`src/rtl/arb_pkg.sv`:
```
// Shared types and constants for the 8-way round-robin arbiter.
package arb_pkg;

  localparam int unsigned N_REQ = 8;
  localparam int unsigned ID_W  = 3;

  typedef enum logic [1:0] {
    IDLE  = 2'd0,
    GRANT = 2'd1,
    GAP   = 2'd2
  } arb_state_t;

  // Index to one-hot, used when loading the grant register.
  function automatic logic [N_REQ-1:0] id2onehot(input logic [ID_W-1:0] id);
    return N_REQ'(1) << id;
  endfunction

endpackage

```
`src/rtl/rr_pick8.sv`:
```
// Rotating-priority finder: first asserted request at or above ptr, wrapping.
module rr_pick8
  import arb_pkg::*;
(
  input  logic [N_REQ-1:0] req,
  input  logic [ID_W-1:0]  ptr,
  output logic [ID_W-1:0]  win_id,
  output logic             any
);

  always_comb begin
    logic [ID_W-1:0] idx;
    win_id = '0;
    any    = 1'b0;
    idx    = '0;
    for (int i = 0; i < N_REQ; i++) begin
      idx = ptr + ID_W'(i);
      if (!any && req[idx]) begin
        win_id = idx;
        any    = 1'b1;
      end
    end
  end

endmodule

```
`src/rtl/rr_arbiter8.sv`:
```
// Round-robin arbiter for 8 requesters with hold limit and one-cycle turnaround.
module rr_arbiter8
  import arb_pkg::*;
#(
  parameter int unsigned MAX_HOLD = 16
) (
  input  logic             clk,
  input  logic             reset,
  input  logic             go,
  input  logic [N_REQ-1:0] req,
  input  logic             done,
  output logic [N_REQ-1:0] grant,
  output logic [ID_W-1:0]  grant_id,
  output logic             grant_valid,
  output logic             timeout
);

  localparam int unsigned CNT_W = (MAX_HOLD > 1) ? $clog2(MAX_HOLD) : 1;
  localparam logic [CNT_W-1:0] HOLD_LAST = CNT_W'((MAX_HOLD > 0) ? MAX_HOLD - 1 : 0);
  localparam bit HOLD_EN = (MAX_HOLD > 0);

  arb_state_t       state;
  logic [ID_W-1:0]  ptr;
  logic [CNT_W-1:0] hold_cnt;

  logic [ID_W-1:0]  win_id_c;
  logic             win_any_c;
  logic             owner_req_c;
  logic             limit_hit_c;
  logic             release_c;

  rr_pick8 u_pick (
    .req    (req),
    .ptr    (ptr),
    .win_id (win_id_c),
    .any    (win_any_c)
  );

  always_comb begin
    owner_req_c = req[grant_id];
    limit_hit_c = HOLD_EN && (hold_cnt == HOLD_LAST);
    release_c   = done || !owner_req_c || limit_hit_c;
  end

  // FSM, pointer, hold counter and output registers.
  always_ff @(posedge clk or posedge reset) begin
    if (reset) begin
      state       <= IDLE;
      ptr         <= '0;
      hold_cnt    <= '0;
      grant       <= '0;
      grant_id    <= '0;
      grant_valid <= 1'b0;
      timeout     <= 1'b0;
    end else begin
      timeout <= 1'b0;
      case (state)
        IDLE: begin
          if (go && win_any_c) begin
            state       <= GRANT;
            grant_id    <= win_id_c;
            grant       <= id2onehot(win_id_c);
            grant_valid <= 1'b1;
            hold_cnt    <= '0;
          end
        end
        GRANT: begin
          if (hold_cnt != '1) begin
            hold_cnt <= hold_cnt + CNT_W'(1);
          end
          if (release_c) begin
            state       <= GAP;
            grant       <= '0;
            grant_valid <= 1'b0;
            ptr         <= grant_id + ID_W'(1);
            // A limit release only counts as a timeout if the owner still wanted it.
            timeout     <= limit_hit_c && !done && owner_req_c;
          end
        end
        GAP: begin
          state <= IDLE;
        end
        default: begin
          state <= IDLE;
        end
      endcase
    end
  end

endmodule

```
`config.mk`:
```
export PLATFORM = asap7
export DESIGN_NAME = rr_arbiter8
export DESIGN_NICKNAME = d
export VERILOG_FILES = /design/src/rtl/arb_pkg.sv /design/src/rtl/rr_pick8.sv /design/src/rtl/rr_arbiter8.sv
export SDC_FILE = /design/constraint.sdc
export NUM_CORES = 1
export LEC_CHECK = 0
export BUFFER_PORTS_ARGS = -buffer_cell BUFx4_ASAP7_75t_R
export CORE_MARGIN = 2
export CORE_UTILIZATION = 40
export CORNER = TC
export CTS_BUF_LIST = BUFx16f_ASAP7_75t_R
export CTS_CLUSTER_SIZE = 24
export DETAILED_ROUTE_END_ITERATION = 12
export GPL_TIMING_DRIVEN = 0
export SLEW_MARGIN = 10
export SYNTH_ARGS = -nofsm -noshare
export SYNTH_HDL_FRONTEND = slang
export SYNTH_SLANG_ARGS = --single-unit
```
`constraint.sdc`:
```
# times in ps, capacitances in fF
create_clock -name clk -period 530 [get_ports clk]
set_clock_uncertainty 15 [all_clocks]
set_input_delay 106 -clock clk [delete_from_list [all_inputs] [get_ports clk]]
set_output_delay 106 -clock clk [all_outputs]
set_load 2 [all_outputs]
```
==> impl_metrics.tcl, run 1 <==
set metrics [dict create \
    run_status "completed" \
    ctsLongestPathBuffers 2 \
    grt_pass1_wl_um 1070 \
    flow.area_growth_from_synthesis_pct 21.0 \
    power.leakage_nw 25.5 \
    post_synth_inst_count 239 \
    synth_area_per_cell_um2 0.124 \
    routedLengthm2_um 295 \
    async_s_r_ff_share_synth_pct 100 \
    post_synth_num_cell_types 37 \
    tightest_slew_ps 191 \
    worst_setup_path_end_kind "register" \
    achievable-frequency_mhz 2270 \
    final_period_demand_of_the_worst_path_ps 441 \
    drt_drc_violations_left 0 \
    dr.pass1.iters 3 \
    slew_violations 0 \
    final_net_count 301 \
    share_comb_of_total_power_pct 73.8 \
    worstHoldPathType "reg -> reg" \
    hold_viol_final 0 \
    wl_per_cell_um 1.93 \
    synth-seq-cells 22 \
    internal_power_mw 0.316 \
    crit_fanout 10 \
    routed_via_density 6.78 \
    dr.first_iter.drc_count 74 \
    cts_tree "built" \
    netSwitchingFraction_pct 47.1 \
    fin_tns_setup_ps 0 \
    total_clock_sinks 22 \
    worst_ep_arrival_time_ps 446 \
    groute.usage.overall_pct 4.99 \
    setup.worst_path.class "reg -> reg" \
    detailedPlace.worstSlack_ps 69.7 \
    chipHeight_um 12.6 \
    power_density_nw_per_um2 16700 \
    switchingPower_mw 0.281 \
    die_width_um 12.6 \
    grt_start_max_net_pins 23 \
    cts.clk_slew.worst_paths_ps 11 \
    core.rowCount 31 \
    final_antenna_net_count 0 \
    drt-total-wl_um 674 \
    total_vias_in_the_final_route 2372 \
    cts_resized 0 \
    dp.final_hpwl_um 531 \
    cts_buffers 3 \
    overflow 0 \
    top_flip_flop_cell_by_instance_count_after_synthesis "DFFASRHQNx1" \
    critPathRequiredTime_ps 535 \
    htreeDepth 1 \
    drive_gt1_share_pct 30.9 \
    post-cts-setup-buffer-count 0 \
    setup_repair_after_global_routing_missed_its_margin "no" \
    dieArea_um2 159 \
    io_buffers 24 \
    coreArea_um2 71.4 \
    final.setup.worst_slack_ps 88.9 \
    yosysSeqAreaShare_pct 28.2 \
    critPathLaunchType "register" \
    number_of_global_route_vias_before_repair 2136 \
    slew-limit-headroom_pct 40.5 \
    seq_power_share_pct 16.2 \
    io_pins 25 \
    cts_root_buffer "BUFx16f" \
    max_cap_viol_count 0 \
    place_congestion 0.548 \
    syn_area_um2 29.6 \
    finalCritPeriodShare_pct 83.2 \
    ys_warn_count 1 \
    cts-hold-fix-buffers 0 \
    floorplan.initialDensity_pct 41.4 \
    clkLatencyLatePin_ps 37 \
    finalSetupViolCount 0 \
    route.m4.wl_um 57 \
    power.clock.fraction_pct 10.0 \
    irDropWorstVdd_mv 3.42 \
    diodes 0 \
    dr_wl_m3_um 314 \
]
[worst max-delay path: stages (launching register included)]
cell and delay [ps]:
DFFASRHQNx1 76, INVx1 32, BUFx3 38, AO21x1 31, AO221x1 41, AOI21x1 40, AND4x2 51, AO21x2 29
BUFx6f 24, AND3x1 26, AO21x1 16
[sequential cells by signal, summed over array words and instances, names as in the netlist]
register     flops
grant_valid      1
grant            8
ptr              3
grant_id         3
state            2
timeout          1
hold_cnt         4
[layout make-up]
type | instances | area (µm²)
Fill cell | 398 | 35.6
Multi-Input combinational cell | 173 | 18.8
Timing Repair Buffer | 24 | 2.45
Tap cell | 62 | 1.81
Clock inverter | 1 | 0.0729
Sequential cell | 22 | 8.34
Inverter | 32 | 1.40
Tie cell | 22 | 0.962
Buffer | 11 | 1.05
Clock buffer | 3 | 0.962
[path summary, 6_finish.rpt]
path                            startpoint  cells past startpoint           to  slack, ps
min in group asynchronous            reset                      2     grant[5]        106
worst max-delay path                ptr[1]                     10  hold_cnt[0]         89
worst min register to register    grant[1]                      2     grant[1]         53
max in group asynchronous            reset                      2       ptr[1]        359
worst max register to register      ptr[1]                     10  hold_cnt[0]         89
worst min-delay path              grant[1]                      2     grant[1]         53
[layout by cell type, fill, tap and decap left out, types with 2 or more instances in the layout]
master / count
AOI21x1: 8
BUFx4: 24
AO21x2: 2
AND4x1: 12
AOI211x1: 7
AO31x2: 2
BUFx6f: 3
BUFx3: 2
DFFASRHQNx1: 22
OA211x2: 10
NAND2x1: 19
AO221x1: 2
AO21x1: 18
XOR2x2: 3
AOI221x1: 2
NOR2x1: 7
AND5x1: 2
AO22x1: 2
AO32x1: 10
AND3x1: 11
INVx1: 32
OAI21x1: 3
OR3x1: 11
OR4x1: 4
NOR3x1: 2
BUFx16f: 3
TIEHIx1: 22
OR2x2: 4
BUFx2: 6
OA21x2: 10
AND2x2: 14
[metrics by stage]
| step | utilization, % | hold slack, ps | power, mW | instances | cell area [µm²] |
|---|---|---|---|---|---|
| 6_report | 50.1 | 52.6 | 0.597 | 350 | 35.8 |
| 3_3_place_gp | 48.7 | 52.7 | 0.536 | 346 | 34.8 |
| 5_1_grt | 50.1 | 54.5 | 0.621 | 350 | 35.8 |
| 2_1_floorplan | - | 47.4 | 0.467 | 260 | 30.5 |
| 3_5_place_dp | 48.7 | 53.3 | 0.537 | 346 | 34.8 |
| 4_1_cts | 50.1 | 53.3 | 0.597 | 350 | 35.8 |
[synthesized netlist by cell type (3+ instances only)]
cell type	instances	share of area, %
INVx1	32	4.7
DFFASRHQNx1	22	28
NAND2x1	19	5.6
AO21x1	18	5.3
AND2x2	14	4.1
AND4x1	12	4.1
AND3x1	11	3.3
OR3x1	11	3.3
AO32x1	10	3.9
OA211x2	10	3.9
OA21x2	10	3.4
AOI21x1	8	3.2
AOI211x1	7	4.1
NOR2x1	7	2.1
BUFx2	6	1.5
OR2x2	4	1.2
OR4x1	4	1.4
BUFx6f	3	1.5
OAI21x1	3	1.2
XOR2x2	3	1.6
[metal layers]
metal / GRT usage, % / up-vias / share of wire (%)
M7: 0 / - / 0
M6: 0 / 0 / 0
M5: 0.427 / 0 / 1.0
M4: 1.79 / 9 / 8.5
M3: 9.56 / 115 / 47
M2: 12.4 / 1302 / 44
M1: - / 946 / -
[power by group through the flow]
stage	Clock, mW	Sequential, mW	Combinational, mW
floorplan	0	0.0944	0.373
global placement	0	0.0972	0.439
detailed placement	0	0.0971	0.440
CTS	0.0599	0.0968	0.440
global route	0.0617	0.0985	0.461
finish	0.0599	0.0966	0.441
[cells by family after synthesis]
group / after synthesis / share of synthesized area [%]
compound gates: 80 / 32.9
flops: 22 / 28.2
simple gates: 89 / 28.3
other cells: 1 / 0.148
xor+xnor: 4 / 2.17
buf+inv: 43 / 8.28
(Power assumes the default switching activity.)
==> run 2, diff against run 1 <==
==> constraint.sdc (replaced) <==
# times in ps, capacitances in fF
create_clock -name clk -period 440 [get_ports clk]
set_clock_uncertainty 15 [all_clocks]
set_input_delay 88 -clock clk [delete_from_list [all_inputs] [get_ports clk]]
set_output_delay 88 -clock clk [all_outputs]
set_load 2 [all_outputs]
==> run 2 against run 1 <==
  * Maximum frequency rose by 1.7%
  * Sequential share of layout area down 1.1 points
  * Utilization grew 2.5 points
  * Highest routed layer unchanged
==> impl_metrics.tcl, run 2 (synthesis gave the netlist of run 1 again) <==
set metrics [dict create \
    dieArea_um2 159 \
    worst_setup_path_end_kind "register" \
    multi_input_comb_area_um2 18.9 \
    cts_root_buffer "BUFx16f" \
    setup.worst_path.class "reg -> reg" \
    routed_via_density 6.70 \
    critical-path-max-stage-delay_ps 72 \
    die_width_um 12.6 \
    io_buffers 24 \
    coreArea_um2 71.4 \
    cts_tree "built" \
    largest_reg_flops 8 \
    max_cap_viol_count 0 \
    largest_register "grant" \
    hold_viol_final 0 \
    setup.worst_path.start "ptr[1]" \
    power_density_nw_per_um2 20500 \
    critPathRequiredTime_ps 443 \
    critPathLaunchType "register" \
    drt-total-wl_um 701 \
    dp.final_hpwl_um 531 \
    grt_pass1_wl_um 1070 \
    worstHoldPathType "reg -> reg" \
    timing.critical_path.cells "BUFx6f -> BUFx2 -> AND2x2 -> AND3x1 -> AOI211x1 -> AND4x1 -> BUFx6f -> AND4x2 -> AO32x1 -> OR3x1 -> AO32x1" \
    drive_gt1_share_pct 35.3 \
    total_vias_in_the_final_route 2465 \
    finalCritPeriodShare_pct 98.6 \
    htreeDepth 1 \
    cts.clk_slew.worst_paths_ps 11 \
    detailedPlace.worstSlack_ps -2.30 \
    mostFrequentLayoutCell "INVx1" \
    most-common-layout-cells "31 x INVx1, 24 x BUFx4, 22 x DFFASRHQNx1, 22 x TIEHIx1, 19 x NAND2x1" \
    io_pins 25 \
    r2r_start "ptr[1]" \
    final.setup.worst_slack_ps 6.28 \
    diodes 0 \
    wl_per_cell_um 1.90 \
    final_net_count 319 \
    register_area_um2 8.34 \
    final.fill_count 396 \
    overflow 0 \
    groute.usage.overall_pct 4.99 \
    slew_violations 0 \
    irDropWorstVdd_mv 4.14 \
    reg2reg_setup_slack_ps 6 \
    grt_start_max_net_pins 23 \
    cts-hold-fix-buffers 0 \
    worst_ep_arrival_time_ps 437 \
    final_design_area_no_fill_um2 37.6 \
    final_antenna_net_count 0 \
    layout_top_registers "grant (8), hold_cnt (4)" \
    power.leakage_nw 28.2 \
    drt_drc_violations_left 0 \
    cp_top_family "simple AND/OR/NAND/NOR gates" \
    seq_power_share_pct 15.1 \
    crit_fanout 8 \
    switchingPower_mw 0.353 \
    netSwitchingFraction_pct 45.8 \
    core.rowCount 31 \
    cp_num_buf_inv 3 \
    place_congestion 0.548 \
    ctsLongestPathBuffers 2 \
    dr.first_iter.drc_count 67 \
    clkLatencyLatePin_ps 37 \
    share_comb_of_total_power_pct 75.5 \
    chipHeight_um 12.6 \
    dr.pass1.iters 3 \
    number_of_global_route_vias_before_repair 2136 \
    cts_buffers 3 \
    floorplan.initialDensity_pct 41.4 \
    min-delay-start "grant[1]" \
    internal_power_mw 0.416 \
    finalSetupViolCount 0 \
    placedInstanceArea_um2 34.8 \
    power.clock.fraction_pct 9.4 \
    tightest_slew_ps 191 \
    slew-limit-headroom_pct 40.2 \
    fin_hold_ws_ps 52.7 \
    flow.area_growth_from_synthesis_pct 27.0 \
    run_status "completed" \
    total_clock_sinks 22 \
    final_period_demand_of_the_worst_path_ps 434 \
    critical_path.slowest_cell "DFFASRHQNx1" \
    achievable-frequency_mhz 2310 \
]
[run 2: cell count changes in the layout (fill, tap and decap cells not counted), sizes merged]
| cell | change |
|---|---|
| AOI21 | +1 |
| BUF | +17 |
[run 2: routing by layer]
metal | track usage, % | vias to the layer above | wire length, µm
M1 | - | 984 | -
M2 | 12.4 | 1354 | 302
M3 | 9.56 | 116 | 331
M4 | 1.79 | 11 | 59
M5 | 0.427 | 0 | 8
M6 | 0 | 0 | 0
M7 | 0 | - | 0
[run 2: through the flow]
step / std cells / power (mW) / utilization [%] / setup TNS [ps]
CTS: 350 / 0.719 / 50.1 / 0
finish: 368 / 0.769 / 52.7 / 0
floorplan: 260 / 0.563 / - / 0
global route: 368 / 0.798 / 52.7 / -3.64
global placement: 346 / 0.646 / 48.7 / -14.9
detailed placement: 346 / 0.647 / 48.7 / -7.17
[run 2: path summary, 6_finish.rpt]
check,cells after the start,end
worst max-delay path,11,grant[3]
worst min-delay path,2,grant[1]
worst max register to register,11,grant[3]
worst min register to register,2,grant[1]
max in group asynchronous,2,ptr[1]
min in group asynchronous,2,grant[5]
[run 2: power by group through the flow]
| stage | Combinational (mW) | Clock [mW] | Sequential (mW) |
|---|---|---|---|
| 2_1_floorplan | 0.449 | 0 | 0.114 |
| 4_1_cts | 0.530 | 0.0722 | 0.117 |
| 6_report | 0.581 | 0.0723 | 0.116 |
| 5_1_grt | 0.606 | 0.0743 | 0.118 |
| 3_3_place_gp | 0.529 | 0 | 0.117 |
| 3_5_place_dp | 0.530 | 0 | 0.117 |
[run 2: area by class of cell]
type                       instances  share of cell area (%)
multi-input combinational        174                    50.3
sequential                        22                    22.2
timing repair buffer              41                    10.9
tap                               62                    4.81
inverter                          32                    3.76
buffer                            11                    2.79
clock buffer                       3                    2.56
tie                               22                    2.56
clock inverter                     1                   0.194
[run 2: timing repair]
item | CTS | global route
gates resized for setup | 0 | 2
endpoints found under the setup margin | 0 | 12
setup buffers | 0 | 17
[run 2: tightest hold or removal path, stage by stage, from the launching register on]
cell and delay (ps):
DFFASRHQNx1 51, INVx1 10, AO32x1 20
